File: src/rtl/frame_pkg.sv
// Shared link framing constants and FSM encoding for the host byte link (frame_tx, controller).
// FRAME_TX_CHECKSUM_EN appends a one-byte XOR checksum, growing frames from 5 to 6 bytes.
package frame_pkg;

  localparam logic [7:0] SYNC_BYTE   = 8'h19;
  localparam logic [7:0] OP_HOST_WR  = 8'h06;
  localparam logic [7:0] OP_READBACK = 8'h07;

`ifdef FRAME_TX_CHECKSUM_EN
  localparam int FRAME_LEN = 6;
`else
  localparam int FRAME_LEN = 5;
`endif

  typedef enum logic [3:0] {
    S_IDLE,
    S_FETCH,
    S_WAIT,
    S_SYNC,
    S_OP,
    S_ALO,
    S_AHI,
    S_DATA,
    S_CHK,
    S_NEXT
  } state_t;

endpackage

File: src/rtl/frame_serializer.sv
// Output byte register: load sets valid with a new byte, acceptance clears valid.
// Zero added latency; byte and valid hold steady while tx_ready is low.
module frame_serializer (
  input  logic       clk,
  input  logic       reset,
  input  logic       load,
  input  logic [7:0] load_dat,
  input  logic       tx_ready,
  output logic [7:0] tx_data,
  output logic       tx_valid
);

  always_ff @(posedge clk or negedge reset) begin
    if (!reset) begin
      tx_data  <= '0;
      tx_valid <= 1'b0;
    end else if (load) begin
      tx_data  <= load_dat;
      tx_valid <= 1'b1;
    end else if (tx_valid && tx_ready) begin
      tx_valid <= 1'b0;
    end
  end

endmodule

File: src/rtl/frame_tx.sv
// Memory readback transmitter: one sync/op/addr/data frame per word; first byte 3 cycles after start,
// 8-cycle frame period at full rate; stalls on tx_ready low. FRAME_TX_CHECKSUM_EN adds a CHK byte.
module frame_tx #(
  parameter int         ADDR_W    = 16,
  parameter logic [7:0] SYNC_BYTE = frame_pkg::SYNC_BYTE,
  parameter logic [7:0] OPCODE    = frame_pkg::OP_READBACK
) (
  input  logic              clk,
  input  logic              reset,
  input  logic              start,
  input  logic [ADDR_W-1:0] base_addr,
  input  logic [ADDR_W-1:0] count,
  output logic              mem_en,
  output logic [ADDR_W-1:0] mem_addr,
  input  logic [7:0]        mem_data,
  output logic [7:0]        tx_data,
  output logic              tx_valid,
  input  logic              tx_ready,
  output logic              busy,
  output logic              done
);
  import frame_pkg::*;

  state_t            state, state_nxt;
  logic [ADDR_W-1:0] cur_addr, remaining;
  logic [7:0]        data_reg;
  logic              accept, load, last_acc;
  logic [7:0]        load_dat;
`ifdef FRAME_TX_CHECKSUM_EN
  logic [7:0]        chk;
`endif

  assign accept   = tx_valid && tx_ready;
  assign mem_addr = cur_addr;
  assign busy     = (state != S_IDLE);

  // Each byte is loaded on acceptance of the previous one, so the link sees back-to-back bytes.
  always_comb begin
    state_nxt = state;
    mem_en    = 1'b0;
    load      = 1'b0;
    load_dat  = '0;
    last_acc  = 1'b0;
    case (state)
      S_IDLE:  if (start && count != '0) state_nxt = S_FETCH;
      S_FETCH: begin
        mem_en    = 1'b1;
        state_nxt = S_WAIT;
      end
      S_WAIT: begin
        load      = 1'b1;
        load_dat  = SYNC_BYTE;
        state_nxt = S_SYNC;
      end
      S_SYNC: if (accept) begin
        load      = 1'b1;
        load_dat  = OPCODE;
        state_nxt = S_OP;
      end
      S_OP: if (accept) begin
        load      = 1'b1;
        load_dat  = cur_addr[7:0];
        state_nxt = S_ALO;
      end
      S_ALO: if (accept) begin
        load      = 1'b1;
        load_dat  = cur_addr[15:8];
        state_nxt = S_AHI;
      end
      S_AHI: if (accept) begin
        load      = 1'b1;
        load_dat  = data_reg;
        state_nxt = S_DATA;
      end
`ifdef FRAME_TX_CHECKSUM_EN
      S_DATA: if (accept) begin
        load      = 1'b1;
        load_dat  = chk ^ tx_data;
        state_nxt = S_CHK;
      end
      S_CHK: if (accept) begin
        last_acc  = 1'b1;
        state_nxt = S_NEXT;
      end
`else
      S_DATA: if (accept) begin
        last_acc  = 1'b1;
        state_nxt = S_NEXT;
      end
`endif
      S_NEXT:  state_nxt = (remaining == ADDR_W'(1)) ? S_IDLE : S_FETCH;
      default: state_nxt = S_IDLE;
    endcase
  end

  always_ff @(posedge clk or negedge reset) begin
    if (!reset) begin
      state     <= S_IDLE;
      cur_addr  <= '0;
      remaining <= '0;
      data_reg  <= '0;
      done      <= 1'b0;
    end else begin
      state <= state_nxt;
      done  <= (last_acc && remaining == ADDR_W'(1)) ||
               (state == S_IDLE && start && count == '0);
      if (state == S_IDLE && start && count != '0) begin
        cur_addr  <= base_addr;
        remaining <= count;
      end
      if (state == S_WAIT) data_reg <= mem_data;
      if (state == S_NEXT) begin
        remaining <= remaining - ADDR_W'(1);
        cur_addr  <= cur_addr + ADDR_W'(1);
      end
    end
  end

`ifdef FRAME_TX_CHECKSUM_EN
  // Running XOR of accepted bytes; restarts with the sync byte of each frame.
  always_ff @(posedge clk or negedge reset) begin
    if (!reset) chk <= '0;
    else if (accept) chk <= (state == S_SYNC) ? tx_data : (chk ^ tx_data);
  end
`endif

  frame_serializer u_ser (
    .clk      (clk),
    .reset    (reset),
    .load     (load),
    .load_dat (load_dat),
    .tx_ready (tx_ready),
    .tx_data  (tx_data),
    .tx_valid (tx_valid)
  );

endmodule

File: config.mk
export PLATFORM = asap7
export DESIGN_NAME = frame_tx
export DESIGN_NICKNAME = d
export VERILOG_FILES = /design/src/rtl/frame_pkg.sv /design/src/rtl/frame_serializer.sv /design/src/rtl/frame_tx.sv
export SDC_FILE = /design/constraint.sdc
export NUM_CORES = 1
export LEC_CHECK = 0
export ABC_AREA = 1
export CORE_UTILIZATION = 65
export CORNER = WC
export CTS_CLUSTER_SIZE = 30
export DETAILED_ROUTE_END_ITERATION = 16
export DONT_BUFFER_PORTS = 1
export PLACE_DENSITY = 0.85
export SLEW_MARGIN = 25
export SYNTH_ARGS = -nofsm -noshare
export SYNTH_HDL_FRONTEND = slang
export SYNTH_SLANG_ARGS = --single-unit
File: constraint.sdc
# times in ps, capacitances in fF
create_clock -name clk -period 910 [get_ports clk]
set_input_delay 182 -clock clk [delete_from_list [all_inputs] [get_ports clk]]
set_output_delay 182 -clock clk [all_outputs]
set_load 5 [all_outputs]
Word-level counts from Yosys, hierarchy flattened:

Cells that the tools add are included.

* reduce and logical (&&, ||, !) cells: 15
* $add $sub $neg: 2
* mux-type cells: 23
* equality and inequality tests: 15

Operator list (count)
* 16-bit two-way mux: 4
* 8-bit one-hot mux with 5 select lines: 1
* 4-bit one-hot mux with 9 select lines: 1
* 4-bit two-way mux: 6
* 8-bit two-way mux: 3
* 16-bit by 1-bit adder with 16-bit output, second input constant: 1
* 16-bit by 1-bit == test with 1-bit output, second input constant: 1
* 4-bit by 3-bit == test with 1-bit output, second input constant: 4
* 16-bit zero test: 1
* 16-bit nonzero test: 1
* 16-bit by 1-bit subtractor with 16-bit output, second input constant: 1
* 2-bit != test, second input constant: 6
* 4-bit by 2-bit == test with 1-bit output, second input constant: 2
* 1-bit logical AND: 6
* 1-bit two-way mux: 6
* 6-bit AND reduction: 1
* 4-bit by 1-bit == test with 1-bit output, second input constant: 1
* 4-bit == test, second input constant: 1
* 4-bit zero test: 1
* 2-bit nonzero test: 2
* 4-bit nonzero test: 1
* 4-bit OR reduction: 1
* 3-bit two-way mux: 1
* 1-bit one-hot mux with 2 select lines: 1
* 1-bit logical OR: 1

* input bits: 44
* output and inout port bits: 28
* register bits after elaboration: 54

Depth between registers and ports, before layout:

* depth after elaboration: 5
* gate-level depth with buffers: 9
* depth with buffers taken out: 8

Cells and area by module:

From an unflattened synthesis, not the netlist that was laid out.

* cells, all modules: 471
* area total of the unflattened synthesis: 60.420 um^2

By module, submodules not included
* frame_tx: sequential area each 17.059 um^2, cells an instance 432, instances 1, area each 54.179 um^2
* frame_serializer: sequential area each 3.412 um^2, cells an instance 39, instances 1, area each 6.240 um^2

Worst setup path before layout:

Ideal clock, no wire load.

* path type: input to register
* start: input count[8]
* end: register cur_addr[15], in the netlist mem_addr[15]
* arrival: 439.7 ps
* buffers on the path: 1
* cell stages on the path: 7
* setup time: 39.2 ps
* required time: 870.8 ps
* setup slack: 431.1 ps
* path through: NOR2x1 > AND2x2 > NAND2x1 > OAI21x1 > BUFx2 > NOR2x1 > OAI22x1

* longest elaborated chain between the ends: 3

Ends and longest elaborated chain
* start: declaration: RTL line frame_tx.sv:12 `input logic [ADDR_W-1:0] count,`
* 16-bit nonzero test: RTL line frame_tx.sv:107 `if (state == S_IDLE && start && count != '0) begin`
* 1-bit logical AND: RTL line frame_tx.sv:107
* 2-bit nonzero test (no line)
* end signal: assignment: RTL line frame_tx.sv:108 `cur_addr <= base_addr;`
* end signal: assignment: RTL line frame_tx.sv:114 `cur_addr <= cur_addr + ADDR_W'(1);`
* end: declaration: RTL line frame_tx.sv:25 `logic [ADDR_W-1:0] cur_addr, remaining;`

Every way passes these cells.
A chain may end at the register's enable or synchronous reset.

Worst setup path after layout:

* start: register state[0]
* end: register cur_addr[1], in the netlist mem_addr[1]

* longest elaborated chain between the ends: 4
* elaborated cells on any way between the ends: 6
* those cells by class: eq/ne: 1; mux: 1; reduce/logical: 4

Ends and longest elaborated chain
* start: declaration: RTL line frame_tx.sv:24 `state_t state, state_nxt;`
* start signal: assignment: RTL line frame_tx.sv:104 `state <= state_nxt;`
* 4-bit zero test: RTL line frame_tx.sv:107
* 1-bit logical AND (2 in series): RTL line frame_tx.sv:107
* 2-bit nonzero test (no line)

Several ways; a longest one is shown, not always the timed one.

==> qor.yml <==
cells_and_area:
  insertedDiodeCount: 0
  final_nets: 547
  final_cell_count_no_fill: 572
  final_cell_area_sq_um: 60.8
  drive_above_1_share_pct: 11.3
  area_growth_pct: 7.07
yosys:
  synth-seq-area-share_pct: 36.1
  yosysWarnings: 1
  synthXorXnorAreaFrac_pct: 1.70
  synthAdderAreaFrac_pct: 0
  avgSynthCellArea_sq_um: 0.125
  synth_cells: 455
  yosys-top-cells-area: "DFFASRHQNx1 (36%), NAND2x1 (9.4%), NOR2x1 (8.2%)"
  synth_compound_area_share_pct: 24.4
  yosys.area_share.simple_pct: 29.3
  yosys.area.top_type_share_pct: 36.1
  mappedNetlistArea_sq_um: 56.7
  synth.distinct_cells: 28
  synth.largest_area_cell: "DFFASRHQNx1"
  synth_comb_area_leader: "simple AND/OR/NAND/NOR gates"
  synth-seq-cells: 54
floorplan:
  core_area_sq_um: 85.3
  dieArea_sq_um: 129
  io_pins: 72
  die_width_um: 11.3
  die_h_um: 11.3
  rows: 34
  initial_core_util_pct: 66.6
timing:
  setup_violations: 0
  finalMaxSlewViolations: 0
  rsz0062_at_grt: "no"
  slew_headroom_pct: 35.4
  fin_crit_ps: 689
  tightest_slew_ps: 207
  fin_skew_ps: 10.8
  finalSetupTns_ps: 0
  period_share_pct: 75.7
  layout_setup_ws_ps: 221
  fmax_mhz: 1450
  hold_viol_final: 0
clocking:
  insertion_delay_ps: 90
  hold_buffers: 0
  cts-buffers-inserted: 5
  ctsResizeCount: 0
  postCtsSetupRepairBufs: 0
  cts_sinks: 54
  htree_levels: 2
  clock_path_buffers: 2
  clkTransAtPathRegs_ps: 80
  cts_tree: "built"
  root_buffer: "BUFx2"
worst_setup_path:
  cp_data_arrival_time_ps: 749
  critPathLaunchType: "flip-flop"
  end_kind: "flip-flop"
  crit_path_max_incr_delay_ps: 185
  cpMaxStageDelayCell: "DFFASRHQNx1"
  critical_path_peak_fanout: 22
  critPathKind: "flip-flop to flip-flop"
  cp.required_ps: 971
  worstPathCellList: "INVx2, NAND2x1, NOR2x2, INVx2, BUFx10, NAND2x2, AOI21x1, AOI21x1"
detailed_routing:
  drtPass1Iterations: 4
  vias: 3925
  wl_per_cell_um: 1.87
  drc: 0
  ant_nets: 0
  via_per_inst: 6.86
  drtIter0Drc: 116
  wirelength_mm: 1.07
placement:
  port_buffers: 0
  place_worst_setup_slack_ps: 192
  post-place-cells: 562
  hpwl_um: 838
  placed_cell_area_sq_um: 59.8
  place_congestion: 0.562
grt:
  grt_pass1_vias: 3716
  globalRouteOverflowTotal: 0
  grt_max_degree: 55
  grt_usage_pct: 10.4
  grt_pass1_wl_mm: 1.71
flow_run:
  drv_cap: 0
power_and_ir_drop:
  leakagePower_nw: 543
  p_per_area_mw_per_mm2: 5150
  ir_drop_uv: 1850
run_status:
  status: "completed"
min_path:
  min_path_type: "primary input to async pin"
[critical path, delay by kind of cell, from the launching register on]
kind            cells  cell delay [ps]
compound gates      2               63
buf+inv             3              198
flops               1              185
simple gates        3              201
[synthesized netlist by cell type]
cell type,number
INVx1,70
NAND2x1,61
DFFASRHQNx1,54
NOR2x1,53
AO21x1,39
OAI21x1,35
AOI21x1,28
AND3x1,20
AND2x2,18
AOI22x1,12
BUFx2,8
NAND3x1,7
BUFx3,6
OA21x2,6
XOR2x2,6
AND4x1,5
OAI22x1,5
INVx2,4
NAND2x2,3
NOR2x2,3
OR2x2,3
BUFx6f,2
OR3x1,2
AND2x4,1
INVx3,1
NOR3x1,1
OR4x1,1
TIEHIx1,1
[layer usage]
metal / GRT usage [%] / share of wire (%) / vias up / wire (um)
M7: 0 / 0 / - / 0
M6: 0 / 0 / 0 / 0
M5: 3.53 / 5.9 / 0 / 63
M4: 3.73 / 14 / 47 / 146
M3: 20.6 / 48 / 271 / 513
M2: 23.4 / 32 / 2109 / 345
M1: - / - / 1498 / -
[where the power goes]
part | total (W) | internal [W] | switching [W] | leakage, nW
sequential | 0.000118 | 0.0000894 | 0.0000287 | 128
combinational | 0.000171 | 0.0000604 | 0.000110 | 407
clock | 0.0000242 | 0.00000599 | 0.0000182 | 8.60
total | 0.000313 | 0.000156 | 0.000157 | 543
[worst paths after layout]
path | cells past startpoint | slack (ps) | endpoint | from
max in group asynchronous | 0 | 836 | remaining[7] | reset
worst min register to register | 1 | 78 | u_ser.tx_data[5] | u_ser.tx_data[5]
worst max-delay path | 8 | 221 | mem_addr[1] | state[0]
min in group clk | 1 | 64 | u_ser.tx_valid | tx_ready
worst max register to register | 8 | 221 | mem_addr[1] | state[0]
worst min-delay path | 0 | 41 | data_reg[7] | reset
[metrics by stage]
step	hold slack, ps	total power, W	utilization, %
6_report	40.8	0.000313	71.3
5_1_grt	34.5	0.000325	71.3
4_1_cts	39.5	0.000314	70.8
3_5_place_dp	82.6	0.000290	70.1
3_3_place_gp	82.0	0.000287	70.1
2_1_floorplan	79.1	0.000275	-
[logic make-up (layout without fill, tap and decap cells)]
logic type | count (synthesis) | after routing
and+or+nand+nor | 178 | 178
AOI/OAI and AO/OA | 125 | 125
buffers and inverters | 91 | 87
DFF | 54 | 54
xor gates and xnor gates | 6 | 6
other | 1 | 54
[area by class of cell]
type,count,area [sq um]
multi-input cells,309,31.5
fillers,492,24.5
flip-flops and latches,54,20.5
inverters,75,3.37
tie cells,54,2.36
well taps,68,1.98
repair buffers,4,0.496
clock buffers,5,0.365
clock inverters,3,0.248
[placed cells by master (no fill, tap or decap), types with 18 or more instances in the layout]
cell and count:
OAI21x1 35, NOR2x1 53, TIEHIx1 54, AND3x1 20, AND2x2 18, DFFASRHQNx1 54
AO21x1 39, AOI21x1 28, NAND2x1 61, INVx1 70
Power figures use the tool's default switching activity.
